<file path="src/rtl/button_mmio.sv">
// button_mmio: push-button peripheral on the data-memory port.
// The raw button is synchronised and debounced. The peripheral counts presses,
// keeps a sticky pressed flag, and exposes one status word at BTN_ADDR. Loads
// from that address return the status word in place of RAM data, and stores to
// it never reach RAM.
module button_mmio #(
   parameter int BTN_ADDR        = 24,
   parameter int DEBOUNCE_CYCLES = 16,
   parameter int CNT_W           = 16
) (
   input  logic        clock,
   input  logic        reset,
   input  logic        btn_raw,
   input  logic [31:0] address_dmem,
   input  logic        wren,
   input  logic [31:0] data,
   input  logic [31:0] ram_q,
   output logic        ram_wren,
   output logic [31:0] q_dmem,
   output logic        btn_level,
   output logic        btn_pressed,
   output logic [7:0]  press_count
);

   typedef enum logic [1:0] {S_LOW, S_RISE, S_HIGH, S_FALL} state_t;

   localparam logic [11:0]      ADDR_LO  = 12'(BTN_ADDR);
   localparam logic [CNT_W-1:0] CNT_LAST = CNT_W'(DEBOUNCE_CYCLES - 1);
   localparam logic [CNT_W-1:0] CNT_ONE  = CNT_W'(1);

   logic             s1_q, s2_q;
   state_t           state_q;
   logic [CNT_W-1:0] cnt_q;
   logic             level_q;
   logic             pressed_q, pressed_d;
   logic [7:0]       count_q, count_d;
   logic             hit_q;
   logic [31:0]      snap_q, status_d;

   logic             hit, rd_acc, wr_acc, press_evt;
   logic             unused_bits;

   // Only address bits [11:0] take part in decoding. Only data bits [1:0] are control bits.
   assign unused_bits = ^{address_dmem[31:12], data[31:2]};

   assign hit       = (address_dmem[11:0] == ADDR_LO);
   assign rd_acc    = hit & ~wren;
   assign wr_acc    = hit & wren;
   assign press_evt = (state_q == S_RISE) && s2_q && (cnt_q == CNT_LAST);
   assign status_d  = {16'b0, count_q, 6'b0, pressed_q, level_q};

   assign ram_wren    = wren & ~hit;
   assign q_dmem      = hit_q ? snap_q : ram_q;
   assign btn_level   = level_q;
   assign btn_pressed = pressed_q;
   assign press_count = count_q;

   // Two-flop synchroniser for the asynchronous button input.
   always_ff @(posedge clock or posedge reset) begin
      if (reset) begin
         s1_q <= 1'b0;
         s2_q <= 1'b0;
      end else begin
         s1_q <= btn_raw;
         s2_q <= s1_q;
      end
   end

   // Debounce FSM: a new level must hold DEBOUNCE_CYCLES clocks; level_q follows the state.
   always_ff @(posedge clock or posedge reset) begin
      if (reset) begin
         state_q <= S_LOW;
         cnt_q   <= '0;
         level_q <= 1'b0;
      end else begin
         case (state_q)
            S_LOW: begin
               if (s2_q) begin
                  state_q <= S_RISE;
                  cnt_q   <= CNT_ONE;
               end
            end
            S_RISE: begin
               if (!s2_q) begin
                  state_q <= S_LOW;
                  cnt_q   <= '0;
               end else if (cnt_q == CNT_LAST) begin
                  state_q <= S_HIGH;
                  cnt_q   <= '0;
                  level_q <= 1'b1;
               end else begin
                  cnt_q <= cnt_q + CNT_ONE;
               end
            end
            S_HIGH: begin
               if (!s2_q) begin
                  state_q <= S_FALL;
                  cnt_q   <= CNT_ONE;
               end
            end
            S_FALL: begin
               if (s2_q) begin
                  state_q <= S_HIGH;
                  cnt_q   <= '0;
               end else if (cnt_q == CNT_LAST) begin
                  state_q <= S_LOW;
                  cnt_q   <= '0;
                  level_q <= 1'b0;
               end else begin
                  cnt_q <= cnt_q + CNT_ONE;
               end
            end
            default: begin
               state_q <= S_LOW;
               cnt_q   <= '0;
               level_q <= 1'b0;
            end
         endcase
      end
   end

   // Flag/count next state: clears apply first, so a press on the same edge overrides them.
   always_comb begin
      pressed_d = pressed_q;
      count_d   = count_q;
      if (rd_acc || (wr_acc && data[0])) pressed_d = 1'b0;
      if (wr_acc && data[1])             count_d   = 8'd0;
      if (press_evt) begin
         pressed_d = 1'b1;
         count_d   = count_d + 8'd1;
      end
   end

   // Sticky flag and press counter registers.
   always_ff @(posedge clock or posedge reset) begin
      if (reset) begin
         pressed_q <= 1'b0;
         count_q   <= 8'd0;
      end else begin
         pressed_q <= pressed_d;
         count_q   <= count_d;
      end
   end

   // Read snapshot: captures the pre-update status word to line up with the RAM read latency.
   always_ff @(posedge clock or posedge reset) begin
      if (reset) begin
         hit_q  <= 1'b0;
         snap_q <= 32'd0;
      end else begin
         hit_q  <= rd_acc;
         snap_q <= status_d;
      end
   end

endmodule

</file>
<file path="config.mk">
export PLATFORM = asap7
export DESIGN_NAME = button_mmio
export DESIGN_NICKNAME = d
export VERILOG_FILES = /design/src/rtl/button_mmio.sv
export SDC_FILE = /design/constraint.sdc
export NUM_CORES = 1
export LEC_CHECK = 0
export BUFFER_PORTS_ARGS = -buffer_cell BUFx2_ASAP7_75t_R
export CELL_PAD_IN_SITES_DETAIL_PLACEMENT = 2
export CELL_PAD_IN_SITES_GLOBAL_PLACEMENT = 2
export CORE_ASPECT_RATIO = 1.1
export CORE_MARGIN = 2
export CORE_UTILIZATION = 28
export CORNER = TC
export DETAILED_ROUTE_END_ITERATION = 6
export PLACE_DENSITY = 0.8
export SLEW_MARGIN = 10
export SYNTH_ARGS = -nofsm -noshare
export SYNTH_HDL_FRONTEND = slang
export SYNTH_SLANG_ARGS = --single-unit
</file>
<file path="constraint.sdc">
# times in ps, capacitances in fF
create_clock -name clock -period 454 [get_ports clock]
set_clock_uncertainty 5 [all_clocks]
set_input_delay 45.4 -clock clock [delete_from_list [all_inputs] [get_ports clock]]
set_output_delay 45.4 -clock clock [all_outputs]
set_load 5 [all_outputs]
</file>
# --- Word level (Yosys, flattened, before mapping) ---
# Cells that the tools add are included.
totals:
  output_inout_bits: 43
  reg_bits: 41
op_classes:
  n_addsub: 2
  n_mux: 23
  bitwise_logic: 5
  n_eq_ne: 13
  reduce_logical: 11
op_table:
  columns: ["operator", "n"]
  rows:
  - ["two-way mux 16 bit", 5]
  - ["case mux 16 bit (4 select lines)", 1]
  - ["two-way mux 32 bit", 1]
  - ["adder 16 x 1 -> 16 bit (second input constant)", 1]
  - ["equality test 16 x 4 -> 1 bit (second input constant)", 1]
  - ["two-way mux 8 bit", 2]
  - ["equality test 12 x 5 -> 1 bit (second input constant)", 1]
  - ["two-way mux 2 bit", 6]
  - ["inequality test 2 bit (second input constant)", 5]
  - ["adder 8 x 1 -> 8 bit (second input constant)", 1]
  - ["case mux 2 bit (4 select lines)", 1]
  - ["two-way mux 1 bit", 6]
  - ["AND reduction 5 bit", 1]
  - ["equality test 2 bit (second input constant)", 2]
  - ["logical AND 1 bit", 4]
  - ["AND reduction 4 bit", 1]
  - ["nonzero test 2 bit", 2]
  - ["AND 1 bit", 3]
  - ["inequality test 3 x 2 -> 1 bit (second input constant)", 1]
  - ["inequality test 3 bit (second input constant)", 1]
  - ["equality test 2 x 1 -> 1 bit (second input constant)", 1]
  - ["zero test 2 bit", 1]
  - ["inequality test 2 x 1 -> 1 bit (second input constant)", 1]
  - ["inverter 1 bit", 2]
  - ["3 further kinds", 3]

# --- Depth between registers and ports, before layout ---
# Gate-level depths: netlist (run 1).
depth:
  ltp_word: 6
  depth_mapped: 7
  mapped_depth_nobuf: 5

# --- Worst setup path after synthesis (run 1) ---
# OpenSTA, ideal clock, no wires.
synth_timing:
  kind: "reg-to-reg"
  from: "reg cnt_q[0]"
  to: "reg count_q[7] (netlist: press_count[7])"
  setup_slack_ps: 122.0
  n_path_buf: 2
  arrival_time_ps: 303.4
  setup_time_ps: 23.6
  period_less_slack_ps: 332.0
  stages_incl_launch_ff: 8
  path_cell_list: "DFFASRHQNx1 -> BUFx6f -> OR4x2 -> OR5x1 -> OR5x1 -> BUFx3 -> OR4x1 -> XNOR2x1"
synth_via:
  elab_chain_len: 3
synth_lines:
  columns: ["element", "line_no", "rtl"]
  rows:
  - ["start: declaration", "33", "logic [CNT_W-1:0] cnt_q;"]
  - ["start signal: assignment", "92", "cnt_q <= cnt_q + CNT_ONE;"]
  - ["start signal: assignment", "110", "cnt_q <= cnt_q + CNT_ONE;"]
  - ["equality test 16 x 4 -> 1 bit", "49", "assign press_evt = (state_q == S_RISE) && s2_q && (cnt_q == CNT_LAST);"]
  - ["logical AND 1 bit", "49", null]
  - ["two-way mux 8 bit", "128", "if (press_evt) begin"]
  - ["via count_d[7]", "36", "logic [7:0] count_q, count_d;"]
  - ["end signal: assignment", "141", "count_q <= count_d;"]
  - ["end: declaration", "36", null]
# The timed path passes the listed nets, and every way through them passes these cells.
# A chain may end at the register's enable or synchronous reset.

# --- Final worst setup path (run 1) ---
layout_timing:
  from: "reg cnt_q[0]"
  to: "reg count_q[6] (netlist: press_count[6])"
# Same word-level chain as after synthesis.

==> out/results.ini, run 1 <==
[routing]
dr.pass1.iters = 4
routed_wl_um = 921
vias = 2684
wl_per_cell_um = 1.99
via_per_inst = 5.81
drc = 0
dr.first_iter.drc_count = 78
drtAntennaViolNets = 0

[worst_setup_path]
reg2reg_depth = 5
cp.depth = 5
crit_path_start_kind = register
crit_buf_inv = 0
slowest_delay_ps = 92
path_max_fanout = 9
arrival_ps = 402
slowest_stage = DFFASRHQNx1
critPathLaunch = cnt_q[0]
r2r_slack_ps = 87
critical-path-top-delay-family = simple AND/OR/NAND/NOR gates
critPathCaptureType = register
crit_path_cell_trace = OR4x2 > OR5x1 > OR5x1 > OR3x1 > XNOR2x2
critical_path_class = register to register
r2r-end = press_count[6]
crit_top_cell = OR5x1
critPathRequiredTime_ps = 489
rr_startpoint = cnt_q[0]
cp-endpoint = press_count[6]

[floorplan]
die_y_um = 15.6
die-area_um2 = 228
rows = 42
initial_core_util = 0.290
ioPinCount = 143
core_area_um2 = 119
die_x_um = 14.6

[power_and_ir_drop]
ir_worst_vdd_uv = 1640
total_power_mw = 0.219
powerDensity_nw_per_um2 = 4820
cellLeakagePower_nw = 33.6

[synth]
netlist_top_cells_area = DFFASRHQNx1 (45%), AND2x2 (8.1%), AO21x1 (5.8%)
yosys_most_used_dff = DFFASRHQNx1
yosysSeqAreaShare = 0.451
ys_warn_count = 1
async_flop_share = 1.00
syn-instance-count = 247
yosys_register_bits = 41
synth_common_cells = DFFASRHQNx1 (41), AND2x2 (32), INVx1 (24)
netlist_area_um2 = 34.5
syn_area_per_cell_um2 = 0.140
synth_cell_type_count = 27
yosysMostFrequentCell = DFFASRHQNx1
synth_area_leader_cell = DFFASRHQNx1
netlist.area_leader.share = 0.451

[cts]
cts_hold_buf = 3
cts_tree = built
numCtsBuffers = 5
clk_latency_ps = 57
numClockSinks = 41
htreeDepth = 2
clkTransAtPathRegs_ps = 25
ctsResizeCount = 0
clock_path_buffers = 2
cts_setup_buffers = 0
root_buffer = BUFx4

[grt]
grt_pass1_wl_um = 1430
overflow = 0
grt_pass1_vias = 2716
grt_usage = 0.0484
grt_max_degree = 43

[sta]
period_minus_slack_ps = 367
fmax_mhz = 2730
max-slew-margin-rel = 0.466
final.period_utilization = 0.807
setup_viol = 0
hold_violations = 0
worst_slack_ps = 87.5
rsz0062_at_grt = false
worst_pin_slew_ps = 171
slew_viol_final = 0
setup_tns_ps = 0
hold_ws_ps = 10.1

[place]
dpl.hpwl_um = 756
dpl_cell_area_um2 = 44.4
gp_congestion = 0.527
dp_slack_ps = 88.8
dp.cells = 451
io_buffers = 92

[outcome]
outcome = finished clean

[final_layout]
final_area_um2 = 45.5
instances_no_fill = 462
syn_to_final_growth_pct = 31.9
nNetsFinal = 477
antenna_cells = 0
utilization = 0.383
drive_gt1_frac = 0.439

[min_path]
hp-class = input pin to register
hold_depth = 4
worstHoldStart = data[0]

[run]
cap_violations = 0

==> layout by cell type (no fill, tap or decap), types with 4 or more instances in the layout <==
cell type     n
XNOR2x2       7
NOR2x1       15
OR4x1         7
AND2x2       32
OAI21x1      13
OA21x2       13
BUFx2        96
INVx1        24
BUFx4         5
NAND2x1       6
AO21x1       23
OR2x2         7
AND4x1        7
AOI21x1       6
TIEHIx1      41
OR3x1         9
AND5x1        4
DFFASRHQNx1  41
OR5x1         6
AND3x1        5
==> sequential cells by signal (all words and copies together) (netlist names) <==
name,cells
snap_q,10
s2_q,1
btn_pressed,1
press_count,8
btn_level,1
state_q,2
cnt_q,16
hit_q,1
s1_q,1
==> per-layer routing <==
metal / share of wire / up-vias / wire (µm) / global-route usage
M3: 0.43 / 137 / 399 / 0.0920
M1: - / 1058 / - / -
M4: 0.12 / 35 / 109 / 0.0216
M7: 0 / - / 0 / 0
M5: 0.045 / 0 / 41 / 0.0164
M2: 0.40 / 1454 / 370 / 0.107
M6: 0 / 0 / 0 / 0
==> area by class of cell <==
class / count / area (µm²)
Fill cell: 780 / 73.3
Timing Repair Buffer: 97 / 7.10
Clock inverter: 1 / 0.0729
Inverter: 24 / 1.05
Tie cell: 41 / 1.79
Sequential cell: 41 / 15.5
Multi-Input combinational cell: 167 / 16.7
Tap cell: 84 / 2.45
Clock buffer: 7 / 0.758
==> worst min-delay path by stage <==
stage | endpoint | slack, ps
after floorplan | s1_q | 30
after global placement | s2_q | 42
after detailed placement | s2_q | 42
after CTS | btn_pressed | 9
after global routing | btn_pressed | 9
final | btn_pressed | 10
==> cells by family after synthesis <==
logic type	synth area share
xor gates and xnor gates	0.0376
AOI/OAI and AO/OA	0.176
other	0.00127
buffers and inverters	0.0630
DFF	0.451
and+or+nand+nor	0.271
==> worst register-to-register path, stage delays in order (launching register included) <==
cell	delay, ps
DFFASRHQNx1	92
OR4x2	62
OR5x1	50
OR5x1	73
OR3x1	40
XNOR2x2	29
==> power breakdown <==
| group | internal (mW) | leakage (nW) | switching (mW) |
|---|---|---|---|
| Sequential | 0.0764 | 6.36 | 0.0113 |
| Clock | 0.0304 | 0.981 | 0.0348 |
| Combinational | 0.0302 | 26.2 | 0.0363 |
| Total | 0.137 | 33.6 | 0.0825 |
(Power assumes the default switching activity.)
==> inputs of run 2 (changes only) <==
--- a/config.mk
+++ b/config.mk
@@ -10,10 +10,10 @@
 export CELL_PAD_IN_SITES_GLOBAL_PLACEMENT = 2
 export CORE_ASPECT_RATIO = 1.1
 export CORE_MARGIN = 2
-export CORE_UTILIZATION = 28
+export CORE_UTILIZATION = 25
 export CORNER = TC
 export DETAILED_ROUTE_END_ITERATION = 6
-export PLACE_DENSITY = 0.8
+export PLACE_DENSITY = 0.76
 export SLEW_MARGIN = 10
 export SYNTH_ARGS = -nofsm -noshare
 export SYNTH_HDL_FRONTEND = slang
==> constraint.sdc (replaced) <==
# times in ps, capacitances in fF
create_clock -name clock -period 305 [get_ports clock]
set_clock_uncertainty 5 [all_clocks]
set_input_delay 30.5 -clock clock [delete_from_list [all_inputs] [get_ports clock]]
set_output_delay 30.5 -clock clock [all_outputs]
set_load 5 [all_outputs]
==> run 2 against run 1 <==
  * Hold slack got worse by 6.3 ps
  * Setup slack lost 81 ps
  * Critical path depth did not move
==> out/results.ini, run 2 (synthesis gave the netlist of run 1 again) <==
[outcome]
outcome = finished clean

[worst_setup_path]
path_max_fanout = 4
reg2reg_depth = 5
arrival_ps = 334
crit_path_start_kind = register
r2r-end = press_count[6]
rr_startpoint = cnt_q[3]
critical_path_class = register to register
critPathCaptureType = register
critPathRequiredTime_ps = 341
r2r_slack_ps = 7

[floorplan]
ioPinCount = 143
initial_core_util = 0.255
die_y_um = 16.3
die-area_um2 = 248
rows = 45
core_area_um2 = 135
die_x_um = 15.2

[sta]
worst_slack_ps = 6.66
final.period_utilization = 0.978
slew_viol_final = 0
fmax_mhz = 3350
period_minus_slack_ps = 298
max-slew-margin-rel = 0.564
setup_viol = 0
setup_tns_ps = 0
hold_violations = 0
worst_pin_slew_ps = 139

[routing]
m3WireLength_um = 449
drc = 0
drtAntennaViolNets = 0
vias = 2859
dr.pass1.iters = 2
m2Wirelength_um = 391
routed_wl_um = 982
wl_per_cell_um = 1.96
m4WireLength_um = 98
via_per_inst = 5.70
dr.first_iter.drc_count = 54

[run]
cap_violations = 0

[power_and_ir_drop]
cellLeakagePower_nw = 39.4
p_int_mw = 0.219
pwr-share-seq = 0.344
power.share.switching = 0.367
powerDensity_nw_per_um2 = 7120
power_frac_comb = 0.375
ir_worst_vdd_uv = 3240
switching_power_mw = 0.127
clkPwrFrac = 0.281

[final_layout]
final_area_um2 = 48.7
fill_cells = 862
largest_register_ffs = 16
layout_common_cells = BUFx2 (99), DFFASRHQNx1 (41), TIEHIx1 (41)
drive_gt1_frac = 0.485
nNetsFinal = 511
max_flop_register = cnt_q
antenna_cells = 0
layout_commonest_cell = BUFx2
utilization = 0.360
syn_to_final_growth_pct = 41.1

[cts]
ctsResizeCount = 0
cts_tree = built
clkTransAtPathRegs_ps = 24
numCtsBuffers = 5
clk_latency_ps = 57
clock_path_buffers = 2
numClockSinks = 41
root_buffer = BUFx4
htreeDepth = 2

[place]
dpl.hpwl_um = 821
gp_congestion = 0.511
dpl_cell_area_um2 = 47.1
dp_slack_ps = -4.70
io_buffers = 92

[grt]
grt_pass1_wl_um = 1520
grt_max_degree = 42
overflow = 0
grt_pass1_vias = 2938
grt_usage = 0.0480

[min_path]
hp-class = input pin to async pin

==> run 2: critical path, cell delays in order (launching register included) <==
cell and delay [ps]:
DFFASRHQNx1 69, OR4x2 48, OR5x1 40, OR5x1 55
OR3x1 35, XNOR2x2 29
==> run 2: routing by layer <==
layer,part of all wire,track usage,vias to the layer above
M1,-,-,1126
M2,0.40,0.102,1582
M3,0.46,0.0949,122
M4,0.10,0.0215,29
M5,0.043,0.0152,0
M6,0,0,0
M7,0,0,-
==> run 2: worst max path at each step <==
stage	start	endpoint	slack [ps]
global placement	cnt_q[3]	press_count[7]	-3
floorplan	cnt_q[1]	press_count[7]	-16
global route	cnt_q[3]	cnt_q[10]	-0.8
finish	cnt_q[3]	press_count[6]	7
detailed placement	cnt_q[3]	press_count[7]	-5
CTS	cnt_q[3]	press_count[6]	2
==> run 2: final cells by class <==
class	instances	area (µm²)	area share
multi-input cells	167	16.7	0.344
tie cells	41	1.79	0.0369
repair buffers	131	10.1	0.207
clock buffers	7	0.758	0.0156
flip-flops and latches	41	15.5	0.319
clock inverters	1	0.0729	0.00150
inverters	24	1.05	0.0216
well taps	90	2.62	0.0539
==> run 2: through the flow <==
stage | total power [mW] | instances | hold slack (ps)
floorplan | 0.214 | 287 | 15.1
global placement | 0.247 | 485 | 31.1
detailed placement | 0.250 | 485 | 31.2
CTS | 0.348 | 498 | 0.392
global route | 0.363 | 502 | 7.18
finish | 0.346 | 502 | 3.78
==> run 2: power groups by stage <==
stage | sequential [mW] | clock [mW] | combinational, mW
floorplan | 0.125 | 0 | 0.0891
global placement | 0.122 | 0 | 0.124
detailed placement | 0.123 | 0 | 0.127
CTS | 0.119 | 0.100 | 0.128
global route | 0.120 | 0.106 | 0.137
finish | 0.119 | 0.0974 | 0.130
==> run 2: what timing repair did <==
item | 4_1_cts | 5_1_grt
setup buffers | 0 | 3
endpoints found under the setup margin | 4 | 6
hold buffers | 5 | 1
endpoints found under the hold margin | 3 | 1
pin swaps | 3 | 3
==> inputs of run 3 (changes only) <==
--- a/config.mk
+++ b/config.mk
@@ -6,6 +6,7 @@
 export NUM_CORES = 1
 export LEC_CHECK = 0
 export BUFFER_PORTS_ARGS = -buffer_cell BUFx2_ASAP7_75t_R
+export CAP_MARGIN = 20
 export CELL_PAD_IN_SITES_DETAIL_PLACEMENT = 2
 export CELL_PAD_IN_SITES_GLOBAL_PLACEMENT = 2
 export CORE_ASPECT_RATIO = 1.1
@@ -14,6 +15,7 @@
 export CORNER = TC
 export DETAILED_ROUTE_END_ITERATION = 6
 export PLACE_DENSITY = 0.76
+export SETUP_SLACK_MARGIN = 50.0
 export SLEW_MARGIN = 10
 export SYNTH_ARGS = -nofsm -noshare
 export SYNTH_HDL_FRONTEND = slang
==> run 3 against run 2 <==
  * The run now ends with hold timing unresolved
  * Highest routed layer unchanged
  * Flip-flop and latch count unchanged
  * Combinational power is 34% higher
  * Register-to-register slack about the same
  * Non-clock buffer count up 23
  * Core utilization grew 5.7 points
  * Clock-buffer cell count unchanged
  * Critical path depth is 2 higher
  * Sequential share of layout area shrank 4.4 points
  * Global-route usage grew 0.25 points
  * First-iteration DRC count is 7.4% lower
  * Wire length rose by 24%
  * Clock power rose by 1%
==> out/results.ini, run 3 (synthesis gave the netlist of run 1 again) <==
[cts]
clock_path_buffers = 2
cts_tree = built
root_buffer = BUFx4
clkTransAtPathRegs_ps = 25
clk_latency_ps = 57
htreeDepth = 2
numCtsBuffers = 5
numClockSinks = 41

[final_layout]
syn_to_final_growth_pct = 63.6
layout_common_cells = BUFx2 (67), BUFx3 (46), DFFASRHQNx1 (41), TIEHIx1 (41), BUFx6f (40)
final_area_um2 = 56.4
multi_input_area_um2 = 19.4
fill_cells = 832
instances_no_fill = 525
layout_commonest_cell = BUFx2
regArea_um2 = 15.5
antenna_cells = 0
drive_gt1_frac = 0.554
nNetsFinal = 534
max_flop_register = cnt_q
largest_register_ffs = 16

[place]
dpl.hpwl_um = 799
dp_slack_ps = -4.76
dpl_cell_area_um2 = 46.6
gp_congestion = 0.521
io_buffers = 92
dp.cells = 478

[sta]
hold_violations = 4
max-slew-margin-rel = 0.531
rsz0062_at_grt = true
fmax_mhz = 3370
worst_slack_ps = 8.01
hold_ws_ps = -2.54
period_minus_slack_ps = 297
worst_pin_slew_ps = 150
final.period_utilization = 0.974
setup_viol = 0
slew_viol_final = 0

[routing]
drtAntennaViolNets = 0
via_per_inst = 5.79
drc = 0
wl_per_cell_um = 2.31
routed_wl_um = 1220
dr.first_iter.drc_count = 50
dr.pass1.iters = 3
vias = 3038

[grt]
grt_usage = 0.0505
grt_max_degree = 42
grt_pass1_vias = 3006
overflow = 0
grt_pass1_wl_um = 1600

[power_and_ir_drop]
cellLeakagePower_nw = 54.1
powerDensity_nw_per_um2 = 6980
ir_worst_vdd_uv = 2960
total_power_mw = 0.394

[worst_setup_path]
arrival_ps = 333
critPathRequiredTime_ps = 341
crit_path_start_kind = register
path_max_fanout = 3
reg2reg_depth = 7
critPathCaptureType = register
critical_path_class = register to register

[outcome]
outcome = finished, violations left
violations = hold timing

[floorplan]
rows = 45
core_area_um2 = 135
ioPinCount = 143
die-area_um2 = 248
die_x_um = 15.2
die_y_um = 16.3
initial_core_util = 0.255

[min_path]
hp-class = input pin to async pin

[run]
cap_violations = 0

==> run 3: cell count changes in the layout (fill, tap and decap cells not counted), moves of 3 or more <==
cell    previous run  this run
BUFx6f             1        40
BUFx2             99        67
AND2x2            32         9
AND2x4             0        23
BUFx3             32        46
NOR2x1            15         7
NOR2x2             0         8
AND5x1             4         1
AND5x2             0         3
INVx1             24        21
INVx2              0         3
==> run 3: worst paths after layout <==
check | from | to | slack (ps)
worst max-delay path | cnt_q[3] | cnt_q[12] | 8
worst min-delay path | reset | cnt_q[8] | -3
worst max register to register | cnt_q[3] | cnt_q[12] | 8
worst min register to register | s1_q | s2_q | 42
max in group asynchronous | reset | cnt_q[7] | 250
min in group clock | data[0] | btn_pressed | 11
==> run 3: per-stage QoR <==
stage	setup TNS, ps	utilization
finish	0	0.417
global route	-0.176	0.417
CTS	0	0.374
detailed placement	-8.34	0.344
global placement	-3.09	0.344
floorplan	-27.8	-
==> run 3: per-layer routing <==
layer / track usage / wire (µm) / part of all wire / vias to the layer above
M7: 0 / 0 / 0 / -
M6: 0 / 0 / 0 / 0
M1: - / - / - / 1172
M5: 0.0151 / 46 / 0.038 / 0
M2: 0.107 / 455 / 0.37 / 1705
M3: 0.103 / 608 / 0.50 / 132
M4: 0.0188 / 103 / 0.085 / 29
==> run 3: worst max-delay path, cell delays in order, from the launching register on <==
cell and delay, ps:
DFFASRHQNx1 66, BUFx3 26, OR5x1 51, BUFx3 25, OR5x1 43, OR2x2 30, OAI21x1 13, OA21x2 22
==> run 3: what timing repair did <==
action	CTS	global route
pin swaps	12	47
setup buffers	17	9
hold buffers	6	0
resized for setup	27	125
endpoints found under the hold margin	3	0
gates cloned	3	4
endpoints found under the setup margin	58	58
==> run 3: power breakdown <==
| part | switching [mW] | internal (mW) | leakage, nW | total (mW) |
|---|---|---|---|---|
| registers | 0.00675 | 0.114 | 6.36 | 0.120 |
| logic | 0.0822 | 0.0922 | 46.7 | 0.174 |
| clock network | 0.0535 | 0.0452 | 0.981 | 0.0988 |
| total | 0.142 | 0.251 | 54.1 | 0.394 |
==> run 3: layout make-up <==
| class | count | share of cell area |
|---|---|---|
| clock buffer | 7 | 0.0134 |
| clock inverter | 1 | 0.00129 |
| tie | 41 | 0.0318 |
| timing repair buffer | 154 | 0.268 |
| inverter | 24 | 0.0194 |
| multi-input combinational | 167 | 0.344 |
| sequential | 41 | 0.276 |
| tap | 90 | 0.0465 |
